$ cat src/rtl/instruction_fetch_pkg.sv
// Shared core definitions for the instruction fetch unit: widths, reset PC,
// NOP encoding and fetch FSM state encodings.
package instruction_fetch_pkg;

    localparam int          IF_PC_W     = 8;
    localparam logic [7:0]  IF_RESET_PC = 8'h00;
    localparam int          IF_DEPTH    = 2;
    localparam logic [31:0] IF_NOP      = 32'h0000_0013;

    typedef logic [1:0] fetch_state_t;

    localparam fetch_state_t ST_IDLE = 2'd0;
    localparam fetch_state_t ST_REQ  = 2'd1;
    localparam fetch_state_t ST_DROP = 2'd2;

endpackage

$ cat src/rtl/fetch_buffer.sv
// Small {PC, IR} FIFO. Entry 0 is the head and drives the consumer directly, so
// the outputs keep their last value once the buffer drains or is flushed.
module fetch_buffer
    import instruction_fetch_pkg::*;
#(
    parameter int              PC_W     = IF_PC_W,
    parameter logic [PC_W-1:0] RESET_PC = IF_RESET_PC,
    parameter int              DEPTH    = IF_DEPTH
) (
    input  logic                         clk,
    input  logic                         rst,
    input  logic                         push,
    input  logic [PC_W-1:0]              push_pc,
    input  logic [31:0]                  push_ir,
    input  logic                         pop,
    input  logic                         flush,
    output logic [$clog2(DEPTH+1)-1:0]   count,
    output logic                         head_valid,
    output logic [PC_W-1:0]              head_pc,
    output logic [31:0]                  head_ir
);

    localparam int CNT_W = $clog2(DEPTH + 1);

    logic [PC_W-1:0]  pc_q [DEPTH];
    logic [PC_W-1:0]  pc_d [DEPTH];
    logic [PC_W-1:0]  up_pc [DEPTH];
    logic [31:0]      ir_q [DEPTH];
    logic [31:0]      ir_d [DEPTH];
    logic [31:0]      up_ir [DEPTH];
    logic [CNT_W-1:0] count_q, count_d, wr_idx;
    logic             pop_eff, push_eff;

    // Value each entry takes when the queue advances by one on a pop.
    for (genvar gi = 0; gi < DEPTH; gi++) begin : g_up
        if (gi < DEPTH - 1) begin : g_mid
            assign up_pc[gi] = pc_q[gi+1];
            assign up_ir[gi] = ir_q[gi+1];
        end else begin : g_last
            assign up_pc[gi] = pc_q[gi];
            assign up_ir[gi] = ir_q[gi];
        end
    end

    always_comb begin
        pop_eff  = pop && (count_q != '0);
        push_eff = push && (pop_eff || (count_q != CNT_W'(DEPTH)));
        wr_idx   = count_q - (pop_eff ? CNT_W'(1) : CNT_W'(0));
        count_d  = flush ? '0 : wr_idx + (push_eff ? CNT_W'(1) : CNT_W'(0));
        for (int i = 0; i < DEPTH; i++) begin
            pc_d[i] = pc_q[i];
            ir_d[i] = ir_q[i];
            // Only shift live entries, so a lone head stays visible after it is taken.
            if (!flush && pop_eff && (CNT_W'(i + 1) < count_q)) begin
                pc_d[i] = up_pc[i];
                ir_d[i] = up_ir[i];
            end
            if (!flush && push_eff && (CNT_W'(i) == wr_idx)) begin
                pc_d[i] = push_pc;
                ir_d[i] = push_ir;
            end
        end
    end

    always_ff @(posedge clk or posedge rst) begin
        if (rst) begin
            count_q <= '0;
            for (int i = 0; i < DEPTH; i++) begin
                pc_q[i] <= RESET_PC;
                ir_q[i] <= IF_NOP;
            end
        end else begin
            count_q <= count_d;
            for (int i = 0; i < DEPTH; i++) begin
                pc_q[i] <= pc_d[i];
                ir_q[i] <= ir_d[i];
            end
        end
    end

    assign count      = count_q;
    assign head_valid = (count_q != '0);
    assign head_pc    = pc_q[0];
    assign head_ir    = ir_q[0];

endmodule

$ cat src/rtl/instruction_fetch.sv
// Instruction fetch front end: one-outstanding memory request FSM, fetch PC,
// redirect handling and a small output buffer feeding the execute units.
module instruction_fetch
    import instruction_fetch_pkg::*;
#(
    parameter int              PC_W     = IF_PC_W,
    parameter logic [PC_W-1:0] RESET_PC = IF_RESET_PC,
    parameter int              DEPTH    = IF_DEPTH
) (
    input  logic            iCLK,
    input  logic            iRST,
    input  logic            iREDIRECT,
    input  logic [PC_W-1:0] iREDIRECT_PC,
    output logic            oIMEM_REQ,
    output logic [PC_W-1:0] oIMEM_ADDR,
    input  logic            iIMEM_ACK,
    input  logic [31:0]     iIMEM_DATA,
    output logic            oVALID,
    input  logic            iREADY,
    output logic [31:0]     oIR,
    output logic [PC_W-1:0] oPC
);

    localparam int CNT_W = $clog2(DEPTH + 1);

    fetch_state_t     state_q, state_d;
    logic [PC_W-1:0]  fetch_pc_q, fetch_pc_d;
    logic [PC_W-1:0]  req_addr_q, req_addr_d;
    logic [CNT_W-1:0] count;
    logic             push, pop;

    // A pop in the redirect cycle is meaningless: the flush wins.
    assign pop = iREADY && !iREDIRECT;

    always_comb begin
        state_d    = state_q;
        fetch_pc_d = fetch_pc_q;
        req_addr_d = req_addr_q;
        push       = 1'b0;
        case (state_q)
            ST_IDLE: begin
                // Issuing only with a free slot reserves room for the returning word.
                if (!iREDIRECT && (count < CNT_W'(DEPTH))) begin
                    state_d    = ST_REQ;
                    req_addr_d = fetch_pc_q;
                end
            end
            ST_REQ: begin
                if (iIMEM_ACK) begin
                    state_d    = ST_IDLE;
                    push       = !iREDIRECT;
                    fetch_pc_d = fetch_pc_q + PC_W'(4);
                end else if (iREDIRECT) begin
                    state_d = ST_DROP;
                end
            end
            ST_DROP: begin
                if (iIMEM_ACK) begin
                    state_d = ST_IDLE;
                end
            end
            default: state_d = ST_IDLE;
        endcase
        if (iREDIRECT) begin
            fetch_pc_d = iREDIRECT_PC & ~PC_W'(3);
        end
    end

    always_ff @(posedge iCLK or posedge iRST) begin
        if (iRST) begin
            state_q    <= ST_IDLE;
            fetch_pc_q <= RESET_PC;
            req_addr_q <= RESET_PC;
        end else begin
            state_q    <= state_d;
            fetch_pc_q <= fetch_pc_d;
            req_addr_q <= req_addr_d;
        end
    end

    // The request address is latched separately so it stays put through DROP.
    assign oIMEM_REQ  = (state_q == ST_REQ) || (state_q == ST_DROP);
    assign oIMEM_ADDR = req_addr_q;

    fetch_buffer #(
        .PC_W     (PC_W),
        .RESET_PC (RESET_PC),
        .DEPTH    (DEPTH)
    ) u_buffer (
        .clk        (iCLK),
        .rst        (iRST),
        .push       (push),
        .push_pc    (req_addr_q),
        .push_ir    (iIMEM_DATA),
        .pop        (pop),
        .flush      (iREDIRECT),
        .count      (count),
        .head_valid (oVALID),
        .head_pc    (oPC),
        .head_ir    (oIR)
    );

endmodule

$ cat config.mk
export PLATFORM = ihp-sg13g2
export DESIGN_NAME = instruction_fetch
export DESIGN_NICKNAME = d
export VERILOG_FILES = /design/src/rtl/instruction_fetch_pkg.sv /design/src/rtl/fetch_buffer.sv /design/src/rtl/instruction_fetch.sv
export SDC_FILE = /design/constraint.sdc
export NUM_CORES = 1
export LEC_CHECK = 0
export BUFFER_PORTS_ARGS = -buffer_cell sg13g2_buf_2
export CAP_MARGIN = 20
export CORE_ASPECT_RATIO = 0.5
export CORE_MARGIN = 20
export CORE_UTILIZATION = 35
export CTS_BUF_LIST = sg13g2_buf_4
export CTS_CLUSTER_DIAMETER = 60
export DETAILED_ROUTE_END_ITERATION = 8
export GPL_TIMING_DRIVEN = 1
export PLACE_DENSITY_LB_ADDON = 0.08
export SYNTH_ARGS = -nofsm -noshare
export SYNTH_HDL_FRONTEND = slang
export SYNTH_SLANG_ARGS = --single-unit
$ cat constraint.sdc
create_clock -name iCLK -period 1.85 [get_ports iCLK]
set_input_delay 0.0925 -clock iCLK [delete_from_list [all_inputs] [get_ports iCLK]]
set_output_delay 0.0925 -clock iCLK [all_outputs]
set_load 0.05 [all_outputs]
$ cat ihp-sg13g2_excerpts/config.mk
# Excerpt of ihp-sg13g2/config.mk
# A value set with ?= is a default, which the design's own settings replace.
export DONT_USE_CELLS += \
sg13g2_lgcp_1 \
sg13g2_sighold \
sg13g2_slgcp_1 \
sg13g2_dfrbp_2
export IO_PLACER_V ?= Metal2
export IO_PLACER_H ?= Metal3
export CORE_MARGIN ?= 17.5
export PLACE_DENSITY ?= 0.65
export MIN_ROUTING_LAYER    ?= Metal2
export MAX_ROUTING_LAYER    ?= Metal5
$ cat ihp-sg13g2_excerpts/tech.lef
# Excerpt of ihp-sg13g2/lef/sg13g2_tech.lef
LAYER Metal2
  TYPE ROUTING ;
  DIRECTION VERTICAL ;
  PITCH 0.48 ;
  WIDTH 0.20 ;
END Metal2
LAYER Metal3
  TYPE ROUTING ;
  DIRECTION HORIZONTAL ;
  PITCH 0.42 ;
  WIDTH 0.20 ;
END Metal3
LAYER Metal4
  TYPE ROUTING ;
  DIRECTION VERTICAL ;
  PITCH 0.48 ;
  WIDTH 0.20 ;
END Metal4
LAYER Metal5
  TYPE ROUTING ;
  DIRECTION HORIZONTAL ;
  PITCH 0.42 ;
  WIDTH 0.20 ;
END Metal5
# Excerpt of ihp-sg13g2/lef/sg13g2_stdcell.lef
SITE CoreSite
  CLASS CORE ;
  SIZE 0.48 BY 3.78 ;
END CoreSite
$ cat ihp-sg13g2_excerpts/setRC.tcl
# Excerpt of ihp-sg13g2/setRC.tcl
# Resistance in kohm and capacitance in pF, per um of wire. Final timing uses extracted values instead.
set_layer_rc -layer Metal2 -resistance 2.53519E-03 -capacitance 1.69121E-04
set_layer_rc -layer Metal3 -resistance 1.54329E-03 -capacitance 1.82832E-04
set_layer_rc -layer Metal4 -resistance 6.31424E-04 -capacitance 1.66454E-04
set_layer_rc -layer Metal5 -resistance 6.84051E-04 -capacitance 8.57431E-05
set_wire_rc -signal -resistance 2.07259E-03 -capacitance 1.73072E-04
set_wire_rc -clock -resistance 2.48603E-03 -capacitance 1.44812E-04
$ cat ihp-sg13g2_excerpts/cells.lib
/* Parts of the Liberty data used for synthesis and timing (excerpt, values as in the source). It
   holds, for a selection of cell families, the type with the most instances after synthesis of the
   first run. It also covers part of the worst setup path after synthesis of the first run. Delay
   tables are given for some arcs of that path. Of an arc's conditions, only those that set its
   delay on the path are kept. Other cells, attributes and tables are omitted. */
/* ihp-sg13g2/lib/sg13g2_stdcell_typ_1p20V_25C.lib */
library (sg13g2_stdcell_typ_1p20V_25C) {
  delay_model : table_lookup;
  capacitive_load_unit (1,pf);
  leakage_power_unit : "1pW";
  time_unit : "1ns";
  voltage_unit : "1V";
  nom_temperature : 25;
  nom_voltage : 1.2;
  operating_conditions (sg13g2_stdcell_typ_1p20V_25C) {
    process : 1;
    temperature : 25;
    voltage : 1.2;
  }
  lu_table_template (TIMING_DELAY_7x7ds1) {
    variable_1 : input_net_transition;
    variable_2 : total_output_net_capacitance;
  }
  cell (sg13g2_buf_1) {
    area : 7.2576;
    cell_leakage_power : 110.317;
    pin (X) {
      direction : "output";
      function : "A";
    }
    pin (A) {
      direction : "input";
      capacitance : 0.00226339;
    }
  }
  cell (sg13g2_dfrbpq_1) {
    area : 48.9888;
    cell_leakage_power : 510.516;
    pin (Q) {
      direction : "output";
      function : "IQ";
      timing () {
        related_pin : "CLK";
        timing_sense : non_unate;
        timing_type : rising_edge;
        cell_fall (TIMING_DELAY_7x7ds1) {
          index_1 ("0.0186, 0.0966, 0.174, 0.3294, 0.6408, 1.263, 2.5074");
          index_2 ("0.001, 0.0234, 0.039, 0.0648, 0.108, 0.18, 0.3");
          values ( \
            "0.154285, 0.209118, 0.243731, 0.300859, 0.396453, 0.555453, 0.820278", \
            "0.191894, 0.246853, 0.281603, 0.338701, 0.434144, 0.593605, 0.857955", \
            "0.217177, 0.272107, 0.306819, 0.363899, 0.459339, 0.618299, 0.883161", \
            "0.253708, 0.308658, 0.343414, 0.400468, 0.495945, 0.654813, 0.919667", \
            "0.304544, 0.359502, 0.394272, 0.451322, 0.546755, 0.705678, 0.97054", \
            "0.373717, 0.428682, 0.463415, 0.520528, 0.615938, 0.774976, 1.03977", \
            "0.460282, 0.51517, 0.549932, 0.607023, 0.702482, 0.861511, 1.12629" \
          );
        }
      }
    }
    pin (CLK) {
      direction : "input";
      capacitance : 0.00276968;
    }
    pin (D) {
      direction : "input";
      capacitance : 0.00141962;
    }
    pin (RESET_B) {
      direction : "input";
      capacitance : 0.00508666;
    }
    ff (IQ,IQN) {
      clear : "RESET_B'";
      clocked_on : "CLK";
      next_state : "D";
    }
  }
  cell (sg13g2_mux2_1) {
    area : 18.144;
    cell_leakage_power : 246.339;
    pin (X) {
      direction : "output";
      function : "(!S*A0)+(S*A1)";
      timing () {
        related_pin : "S";
        timing_sense : negative_unate;
        timing_type : combinational;
        when : "(A0 * !A1)";
        cell_fall (TIMING_DELAY_7x7ds1) {
          index_1 ("0.0186, 0.0966, 0.174, 0.3294, 0.6408, 1.263, 2.5074");
          index_2 ("0.001, 0.0234, 0.039, 0.0648, 0.108, 0.18, 0.3");
          values ( \
            "0.138607, 0.204684, 0.240811, 0.299048, 0.395457, 0.555442, 0.821987", \
            "0.171992, 0.237997, 0.274246, 0.332492, 0.428918, 0.58914, 0.855724", \
            "0.193266, 0.259153, 0.295551, 0.353757, 0.450214, 0.610351, 0.876965", \
            "0.223782, 0.289763, 0.326061, 0.384371, 0.480781, 0.640974, 0.90745", \
            "0.268417, 0.334422, 0.370815, 0.429111, 0.525507, 0.685743, 0.952196", \
            "0.330238, 0.396961, 0.433315, 0.491585, 0.588106, 0.748273, 1.01484", \
            "0.412935, 0.481315, 0.517845, 0.576458, 0.672935, 0.833431, 1.0999" \
          );
        }
      }
    }
    pin (A0) {
      direction : "input";
      capacitance : 0.00278055;
    }
    pin (A1) {
      direction : "input";
      capacitance : 0.00288461;
    }
    pin (S) {
      direction : "input";
      capacitance : 0.00505031;
    }
  }
  cell (sg13g2_nand2_1) {
    area : 7.2576;
    cell_leakage_power : 81.2456;
    pin (Y) {
      direction : "output";
      function : "!(A*B)";
    }
    pin (A) {
      direction : "input";
      capacitance : 0.00288593;
    }
    pin (B) {
      direction : "input";
      capacitance : 0.00297812;
    }
  }
  cell (sg13g2_nor4_2) {
    area : 21.7728;
    pin (Y) {
      direction : "output";
      function : "!(A+B+C+D)";
      timing () {
        related_pin : "C";
        timing_sense : negative_unate;
        timing_type : combinational;
        cell_rise (TIMING_DELAY_7x7ds1) {
          index_1 ("0.0186, 0.0966, 0.174, 0.3294, 0.6408, 1.263, 2.5074");
          index_2 ("0.001, 0.0468, 0.078, 0.1296, 0.216, 0.36, 0.6");
          values ( \
            "0.0914896, 0.366506, 0.550948, 0.855455, 1.36546, 2.2153, 3.6316", \
            "0.115165, 0.392629, 0.577629, 0.883228, 1.39341, 2.24354, 3.6603", \
            "0.13108, 0.416917, 0.602156, 0.908036, 1.41844, 2.26848, 3.6865", \
            "0.153907, 0.466131, 0.653109, 0.959166, 1.47017, 2.32141, 3.73868", \
            "0.184139, 0.555214, 0.753106, 1.06475, 1.57717, 2.42881, 3.84633", \
            "0.230443, 0.693614, 0.92144, 1.25852, 1.78741, 2.64101, 4.05772", \
            "0.308915, 0.898428, 1.17894, 1.57503, 2.16212, 3.05847, 4.48963" \
          );
        }
      }
    }
    pin (A) {
      direction : "input";
      capacitance : 0.00575888;
    }
    pin (B) {
      direction : "input";
      capacitance : 0.00571716;
    }
    pin (C) {
      direction : "input";
      capacitance : 0.00567206;
    }
    pin (D) {
      direction : "input";
      capacitance : 0.00553397;
    }
  }
}
Yosys cells after proc, flatten, opt, wreduce, memory -nomap -nowiden

Cells that the tools add are included.

Add/subtract/negate cells: 3
Magnitude comparators: 2
Eq/ne operators: 7
Muxes and demuxes: 19
Reduce and logical (&&, ||, !) cells: 21

Operators with widths:

| operator              | count |
|---|---|
| $mux W32              | 3 |
| $mux W8               | 6 |
| $mux W2               | 5 |
| $logic_and A1 B1 Y1   | 9 |
| $add A8 B3 Y8 const B | 1 |
| $reduce_bool A2 Y1    | 4 |
| $ne A2 B2 Y1 const B  | 3 |
| $pmux W2 S3           | 1 |
| $logic_not A2 Y1      | 2 |
| $mux W1               | 4 |
| $reduce_and A2 Y1     | 2 |
| $ne A3 B3 Y1 const B  | 1 |
| $reduce_and A3 Y1     | 1 |
| $add A2 B2 Y2         | 1 |
| $eq A1 B2 Y1 const A  | 1 |
| $eq A2 B1 Y1 const B  | 1 |
| $eq A2 B2 Y1 const B  | 1 |
| $logic_or A1 B1 Y1    | 2 |
| $lt A1 B2 Y1 const A  | 1 |
| $lt A2 B2 Y1 const B  | 1 |
| $sub A2 B2 Y2         | 1 |
| $logic_not A1 Y1      | 1 |

Register bits after elaboration: 100
Input port bits: 45
Output and inout bits: 50
Word-level logic and storage cells: 60

Depth between registers and ports, before layout

Gate-level depths: netlist of the first run.

Depth in word-level cells: 8
Gate-level depth with buffers: 7
Depth with buffers taken out: 4

Hierarchy

A second synthesis of the first run with hierarchy kept.

Cell total of the unflattened synthesis: 357
Area total of the unflattened synthesis: 8,286.3 µm²

By module, submodules not included:

| module            | times used | cells each | area each (µm²) | seq. area each (µm²) |
|---|---|---|---|---|
| fetch_buffer      | 1          | 286        | 6,983.6         | 4,017.1 |
| instruction_fetch | 1          | 71         | 1,302.7         | 685.8 |

Worst setup path after synthesis of the first run

OpenSTA, ideal clock, no wires.

Path kind: flip-flop to flip-flop
Start point: register state_q[1]
End point: register u_buffer.pc_q (netlist bit u_buffer.head_pc[5])
Setup time: 0.124 ns
Arrival time: 1.067 ns
Data required time: 1.726 ns
Setup slack: 0.659 ns
Stages on the path, launching flop included: 6
Path buffers: 2
Clock period less this slack: 1.191 ns
Path through: dfrbpq_1 -> nand3b_1 -> buf_4 -> nor4_2 -> buf_8 -> mux2_1

Longest elaborated chain between the ends: 6
Elaborated cells between the ends (all ways): 7
Those cells by class: eq/ne (1); mux (2); reduce/logical (4)

RTL lines:

| what                                                 | line                    | text |
|---|---|---|
| start: declaration                                   | instruction_fetch.sv:26 | `fetch_state_t state_q, state_d;` |
| start signal: assignment                             | instruction_fetch.sv:75 | `state_q <= state_d;` |
| $eq A2 B1 Y1 *                                       | instruction_fetch.sv:40 | `case (state_q)` |
| $mux W1 *                                            | instruction_fetch.sv:40 |  |
| $logic_and A1 B1 Y1 *                                | fetch_buffer.sv:47      | `push_eff = push && (pop_eff \|\| (count_q != CNT_W'(DEPTH)));` |
| $logic_and A1 B1 Y1 * (2 in series)                  | fetch_buffer.sv:58      | `if (!flush && push_eff && (CNT_W'(i) == wr_idx)) begin` |
| $mux W8 / $reduce_bool A2 Y1 (equally long branches) | n/a                     |  |
| end signal: indexed assignment                       | fetch_buffer.sv:75      | `pc_q[i] <= pc_d[i];` |
| end: declaration                                     | fetch_buffer.sv:25      | `logic [PC_W-1:0] pc_q [DEPTH];` |

Mark *: on every way between the ends. The rest lies on a longest branch, timed or not.
A chain may end at the register's enable or synchronous reset.

Worst setup path in the final report of the first run

Start point: input iIMEM_ACK
End point: register u_buffer.ir_q[5] (netlist name)

Longest elaborated chain between the ends: 5

RTL lines:

| what                              | line                    | text |
|---|---|---|
| start: declaration                | instruction_fetch.sv:16 | `input logic iIMEM_ACK,` |
| $mux W1                           | instruction_fetch.sv:49 | `if (iIMEM_ACK) begin` |
| $mux W1                           | instruction_fetch.sv:40 |  |
| $logic_and A1 B1 Y1               | fetch_buffer.sv:47      |  |
| $logic_and A1 B1 Y1 (2 in series) | fetch_buffer.sv:58      |  |
| end signal: indexed assignment    | fetch_buffer.sv:76      | `ir_q[i] <= ir_d[i];` |
| end: declaration                  | fetch_buffer.sv:28      | `logic [31:0] ir_q [DEPTH];` |

No other way between the ends.

Use of the excerpt's cells after synthesis of the first run

Instances and area:

| cell             | count | total area (µm²) |
|---|---|---|
| mux2_1           | 118   | 2,141.0 |
| dfrbpq_1         | 92    | 4,507.0 |
| buf_1            | 44    | 319.3 |
| nand2_1          | 10    | 72.6 |
| nor4_2           | 2     | 43.5 |
| other types (19) | 68    | 731.2 |
| all cells        | 334   | 7,814.6 |

Slew, load and delay along the worst setup path after synthesis of the first run

OpenSTA, ideal clock, no wires.

Path kind: flip-flop to flip-flop
Clock arrival at the launching flip-flop: 0.0000 ns

Arcs:

| cell     | arc      | edge in and out | input transition (ns) | output load (pF) | cell delay (ns) |
|---|---|---|---|---|---|
| dfrbpq_1 | CLK -> Q | rise -> fall    | 0.0000                | 0.0168           | 0.1840 |
| nand3b_1 | A_N -> Y | fall -> fall    | 0.0599                | 0.0036           | 0.1085 |
| buf_4    | A -> X   | fall -> fall    | 0.0633                | 0.0288           | 0.1033 |
| nor4_2   | C -> Y   | fall -> rise    | 0.0379                | 0.0399           | 0.3316 |
| buf_8    | A -> X   | rise -> rise    | 0.3880                | 0.0510           | 0.1851 |
| mux2_1   | S -> X   | rise -> fall    | 0.0532                | 0.0014           | 0.1547 |

Arrival time: 1.0673 ns
Data required time: 1.7263 ns
Setup slack: 0.6590 ns

==> metrics.csv, run 1 <==
stage;metric;value;unit
outcome;status;complete, but fails checks;
outcome;violations;fanout limit;
synth;yosysTopAreaCell;dfrbpq_1;
placement;pre_cts_slack;381;ps
timing;setup_viol_count_final;0;
worst_hold_path;hold_depth;4;
worst_setup_path;critPathLaunchType;input port;
synth;syn_avg_cell_area;23.4;µm²
global_routing;grt_usage;5.36;%
floorplanning;initial_utilization;36.3;%
timing;timing.hold.ws;116;ps
global_routing;grt_pass1_wl;22200;µm
timing;max_freq;0.664;GHz
placement;port_buffers;88;
cells_and_area;finalNonFillerCells;470;
drt;vias;2680;
pwr;power;5.51;mW
floorplanning;ios;95;
worst_hold_path;whs_endpoint;u_buffer.count[1]$_DFF_PP0_;
worst_setup_path;required;2020;ps
timing;max_slew_margin;84.2;%
synth;synth_commonest_cells;118 x mux2_1, 92 x dfrbpq_1, 44 x buf_1;
worst_setup_path;path_max_fanout;8;
cells_and_area;area_growth;19.3;%
synth;syn_inst;334;
worst_setup_path;crit_arrival;1680;ps
synth;netlist.area_leader.share;57.7;%
timing;layout_setup_ws;343;ps
timing;worst_pin_slew;397;ps
floorplanning;die-area;36600;µm²
clock_tree;root_buffer;buf_4;
pwr;power_frac_comb;24.2;%
worst_setup_path;r2r_start;state_q[0]$_DFFE_PP0P_;
synth;synth_seq_area_share;57.7;%
cells_and_area;num_antenna_cells;0;
floorplanning;fp-row-count;27;
job;drv_cap;0;
timing;drv_fanout;1;
global_routing;grt_max_degree;17;
clock_tree;clk_pin_slew_worst_paths;50;ps
drt;drt_wl_total;14300;µm
cells_and_area;final_nets;513;
timing;fin_setup_tns;0;ps
pwr;pwr-share-seq;61.4;%
cells_and_area;design_area;9330;µm²
synth;yosysWarnings;1;
clock_tree;postCtsSetupBuffers;0;
worst_setup_path;critPathMostFrequentCell;buf_1;
drt;via_per_inst;5.70;
pwr;sw_frac_of_total;25.0;%
pwr;p_per_area;591;nW/µm²
drt;drcViolationCount;0;
drt;wl_per_cell;30.5;µm
clock_tree;clockBufferDepth;2;
worst_hold_path;hp-start;iREADY;
timing;maxSlewViolCount;0;
floorplanning;die_w;251;µm
placement;post-dp-hpwl;11100;µm
clock_tree;cts_tree;done;
timing;finalHoldViolCount;0;
worst_setup_path;slowest_delay;350;ps
global_routing;antenna_found_initial;0;
worst_hold_path;hold_class;input port to flip-flop;
worst_setup_path;reg2regPathDepth;6;
synth;synth_area_leaders;dfrbpq_1 58%, mux2_1 27%, buf_1 4.1%, buf_4 1.3%, buf_8 1.2%;
pwr;p_int;4.13;mW
worst_setup_path;cp_cell_sequence;dlygate4sd3_1, buf_2, nand3b_1, buf_1, nor2_1, nand2_1, buf_1, mux2_1;
global_routing;first_global_vias;3147;
clock_tree;htree_levels;4;
synth;synth_cell_types;24;
worst_setup_path;end_kind;flip-flop;
drt;drtAntennaViolNets;0;
worst_setup_path;r2r_setup_slack;360;ps
timing;period_needed;1510;ps
drt;drt-initial-drc-count;53;
drt;first_pass_iters;4;
synth;synthFlopType;dfrbpq_1;
global_routing;gr-total-overflow;0;
pwr;p_switching;1.38;mW
placement;gp_congestion;0.494;
floorplanning;die_h;146;µm
clock_tree;cts_buffers;17;
cells_and_area;n_fill_cell;1256;
synth;synth_seq_cells;92;
floorplanning;tapCellCount;0;
placement;postPlaceCellArea;8400;µm²
timing;fin_crit_sh;81.5;%
worst_setup_path;r2r-end;u_buffer.ir_q[5]$_DFFE_PP0P_;
synth;synth_area;7810;µm²
pwr;peakVddDrop;4000;µV
cells_and_area;drive_gt1_share;23.8;%
timing;rsz0062_at_grt;false;
timing;fin_skew;5.60;ps
pwr;pwr-share-clk;14.4;%
clock_tree;clock_latency;290;ps
clock_tree;cts_num_sinks;92;
worst_setup_path;cp_slowest_cell;dlygate4sd3_1;
worst_setup_path;path_class;input port to flip-flop;
synth;synth.most_common_cell;mux2_1;
cells_and_area;finish.utilization;43.4;%
floorplanning;coreArea;21500;µm²
pwr;p_leak;827;nW
placement;dpl.cell_count;409;
-- flip-flops by register name (all words and copies together), names as in the netlist --
name,cells
u_buffer.head_ir,32
u_buffer.ir_q,32
fetch_pc_q,6
oIMEM_ADDR,6
u_buffer.head_pc,6
u_buffer.pc_q,6
state_q,2
u_buffer.count,2
-- cell type report --
class / count / area, µm² / share of cell area (%)
Clock buffer: 17 / 247 / 2.65
Clock inverter: 4 / 21.8 / 0.233
Inverter: 8 / 45.4 / 0.486
Multi-Input combinational cell: 175 / 2710 / 29.1
Sequential cell: 92 / 4510 / 48.3
Tie cell: 4 / 29.0 / 0.311
Timing Repair Buffer: 170 / 1760 / 18.9
-- power by group through the flow --
stage / combinational (mW) / sequential (mW) / clock [mW]
4_1_cts: 1.36 / 3.39 / 0.818
6_report: 1.33 / 3.38 / 0.794
2_1_floorplan: 1.01 / 3.41 / 0
3_3_place_gp: 1.29 / 3.41 / 0
3_5_place_dp: 1.30 / 3.43 / 0
5_1_grt: 1.42 / 3.42 / 0.889
-- worst max-delay path by stage --
stage,to,start,cells past startpoint
after floorplan,u_buffer.head_pc[5]$_DFFE_PP0P_,state_q[1]$_DFFE_PP0P_,5
after global placement,u_buffer.ir_q[25]$_DFFE_PP0P_,state_q[1]$_DFFE_PP0P_,6
after detailed placement,u_buffer.ir_q[5]$_DFFE_PP0P_,state_q[0]$_DFFE_PP0P_,6
after CTS,u_buffer.head_pc[7]$_DFFE_PP0P_,iREDIRECT,7
after global routing,u_buffer.ir_q[1]$_DFFE_PP1P_,state_q[0]$_DFFE_PP0P_,6
final,u_buffer.ir_q[5]$_DFFE_PP0P_,iIMEM_ACK,8
-- placed cells by master (no fill, tap or decap), drive strengths merged --
cell type    netlist  final
or2                1      1
nor3               4      4
nand4              2      2
dlygate4sd3        0     40
nand2             10     10
nand3              3      3
xnor2              3      3
a22oi              1      1
a21oi              4      4
inv                8     12
xor2               3      3
nand2b             4      4
o21ai              8      8
nor2               6      6
nor4               2      2
dfrbpq            92     92
tielo              1      4
mux2             119    119
buf               58    147
nor2b              2      2
nand3b             3      3
-- cells by family after synthesis --
family,count (synthesis),synth area share [%]
multiplexers,119,27.7
AO/OA/AOI/OAI,13,1.53
flip-flops,92,57.7
XOR/XNOR,6,1.11
other,1,0.0929
buffers and inverters,66,7.50
AND/OR/NAND/NOR,37,4.43
-- metal layers --
layer | global-route usage (%) | wire length, µm
Metal5 | 0 | 0
Metal2 | 13.3 | 8140
Metal4 | 0 | 10
Metal3 | 8.61 | 6160
-- critical path: cells and delay by family --
kind	cells	cell delay, ps
buffers and inverters	4	920
AND/OR/NAND/NOR	3	480
multiplexers	1	190
-- what timing repair did --
item / 4_1_cts / 5_1_grt
hold buffers: 40 / 0
hold endpoints to repair: 67 / 0
gates resized for setup: 0 / 0
Power figures use the tool's default switching activity.
==> inputs of run 2 (changes only) <==
clock period = 1.4 ns   (was 1.85 ns; I/O delays follow)
==> run 2 against run 1 <==
Effect of this change:
- the flow still finishes with violations (fanout limit)
- total power grew 32%
- worst hold slack got worse by 63 ps
- clock power up 30%
- count of clock-buffer cells in the layout stayed put
- worst setup slack lost 220 ps
- critical path type is now flip-flop to flip-flop
==> metrics.csv, run 2 (synthesis results as in run 1) <==
stage;metric;value;unit
outcome;status;complete, but fails checks;
outcome;violations;fanout limit;
placement;post-dp-hpwl;10900;µm
floorplanning;ios;95;
worst_setup_path;r2r_start;state_q[0]$_DFFE_PP0P_;
floorplanning;die_w;251;µm
clock_tree;root_buffer;buf_4;
drt;wl_per_cell;30.1;µm
global_routing;grt_usage;5.27;%
timing;drv_fanout;1;
timing;worst_pin_slew;410;ps
drt;drt-initial-drc-count;84;
drt;wl_metal2;7850;µm
worst_setup_path;path_class;flip-flop to flip-flop;
cells_and_area;num_antenna_cells;0;
clock_tree;htree_levels;4;
cells_and_area;multi_input_area;2710;µm²
pwr;pwr-share-clk;14.2;%
placement;gp_congestion;0.491;
floorplanning;initial_utilization;36.3;%
clock_tree;cts_buffers;17;
drt;via_per_inst;5.78;
floorplanning;fp-row-count;27;
timing;layout_setup_ws;124;ps
pwr;pwr-share-seq;61.5;%
pwr;p_switching;1.81;mW
floorplanning;die-area;36600;µm²
worst_setup_path;crit_arrival;1450;ps
cells_and_area;finalNonFillerCells;471;
timing;fin_crit_sh;91.2;%
worst_setup_path;cp_cell_sequence;nand3b_1, buf_4, nor4_2, buf_2, buf_2, mux2_1;
cells_and_area;area_growth;20.0;%
global_routing;grt_max_degree;17;
pwr;peakVddDrop;11000;µV
pwr;sw_frac_of_total;24.8;%
worst_setup_path;path_max_fanout;8;
clock_tree;cts_num_sinks;92;
floorplanning;die_h;146;µm
worst_setup_path;required;1570;ps
cells_and_area;final_common_cell;mux2_1;
placement;port_buffers;88;
timing;maxSlewViolCount;0;
drt;wl_metal4;24;µm
clock_tree;clockBufferDepth;2;
job;drv_cap;0;
clock_tree;clk_pin_slew_worst_paths;50;ps
pwr;p_leak;815;nW
timing;fin_setup_tns;0;ps
clock_tree;cts-resized-gates;0;
worst_setup_path;cp_slowest_cell;dfrbpq_1;
drt;wl_metal3;6290;µm
global_routing;antenna_found_initial;0;
pwr;p_int;5.46;mW
clock_tree;cts_tree;done;
pwr;power_frac_comb;24.4;%
timing;finalHoldViolCount;0;
pwr;power;7.27;mW
placement;dpl.cell_count;407;
placement;pre_cts_slack;39.8;ps
timing;period_needed;1280;ps
drt;drcViolationCount;0;
timing;max_freq;0.783;GHz
cells_and_area;final-seq-area;4510;µm²
pwr;p_per_area;775;nW/µm²
global_routing;first_global_vias;3152;
cells_and_area;n_fill_cell;1290;
worst_setup_path;critPathMostFrequentCell;buf_2;
cells_and_area;drive_gt1_share;26.1;%
worst_hold_path;hold_class;input port to async pin;
worst_setup_path;r2r_setup_slack;120;ps
timing;setup_viol_count_final;0;
global_routing;gr-total-overflow;0;
floorplanning;coreArea;21500;µm²
worst_setup_path;r2r-end;u_buffer.head_ir[24]$_DFFE_PP0P_;
clock_tree;clock_latency;290;ps
worst_setup_path;slowest_delay;240;ps
cells_and_area;final_nets;514;
drt;first_pass_iters;4;
drt;drt_wl_total;14200;µm
worst_setup_path;critPathLaunchType;flip-flop;
cells_and_area;final_cell_mix;118 x mux2_1, 99 x buf_2, 92 x dfrbpq_1;
worst_setup_path;end_kind;flip-flop;
timing;fin_skew;6.26;ps
drt;vias;2722;
drt;drtAntennaViolNets;0;
worst_setup_path;reg2regPathDepth;6;
timing;max_slew_margin;83.6;%
global_routing;grt_pass1_wl;22000;µm
floorplanning;tapCellCount;0;
## run 2: layout make-up
class / instances / share of cell area (%)
Clock buffer: 17 / 2.63
Clock inverter: 4 / 0.232
Inverter: 8 / 0.484
Multi-Input combinational cell: 175 / 28.9
Sequential cell: 92 / 48.1
Tie cell: 4 / 0.310
Timing Repair Buffer: 171 / 19.3
## run 2: stage by stage
| step | hold slack (ps) | instance area (µm²) | util [%] |
|---|---|---|---|
| after floorplan | 123 | 7840 | - |
| after global placement | 216 | 8420 | 39.1 |
| after detailed placement | 219 | 8420 | 39.1 |
| after CTS | 32.3 | 9360 | 43.5 |
| after global routing | 30.0 | 9380 | 43.6 |
| final | 52.2 | 9380 | 43.6 |
## run 2: power groups by stage
stage	sequential (mW)	clock, mW	combinational, mW
after CTS	4.48	1.08	1.80
after global placement	4.52	0	1.70
after global routing	4.52	1.17	1.88
final	4.47	1.03	1.77
after floorplan	4.51	0	1.33
after detailed placement	4.53	0	1.72
## run 2: how the worst max path moves through the flow
stage                                 from                               end  slack, ps  cells past startpoint
floorplan           state_q[1]$_DFFE_PP0P_   u_buffer.head_pc[5]$_DFFE_PP0P_        210                      5
CTS                 state_q[0]$_DFFE_PP0P_  u_buffer.head_ir[24]$_DFFE_PP0P_         20                      5
finish              state_q[0]$_DFFE_PP0P_  u_buffer.head_ir[24]$_DFFE_PP0P_        120                      6
global placement    state_q[0]$_DFFE_PP0P_  u_buffer.head_ir[23]$_DFFE_PP0P_         80                      5
global route        state_q[0]$_DFFE_PP0P_  u_buffer.head_ir[24]$_DFFE_PP0P_         -5                      6
detailed placement  state_q[0]$_DFFE_PP0P_  u_buffer.head_ir[24]$_DFFE_PP0P_         40                      5
## run 2: timing repair
item,CTS,global route
setup endpoints to repair,0,45
setup buffers,0,2
endpoints found under the hold margin,70,0
hold buffers,41,0
## run 2: critical path: cells and delay by family, from the launching register on
| family | cells | cell delay, ps |
|---|---|---|
| flip-flops | 1 | 240 |
| AND/OR/NAND/NOR | 2 | 250 |
| multiplexers | 1 | 190 |
| buffers and inverters | 3 | 470 |
## run 2: routing by layer
layer / share of wire (%) / track usage [%]
Metal2: 55 / 12.7
Metal3: 44 / 8.79
Metal4: 0.17 / 0
Metal5: 0 / 0
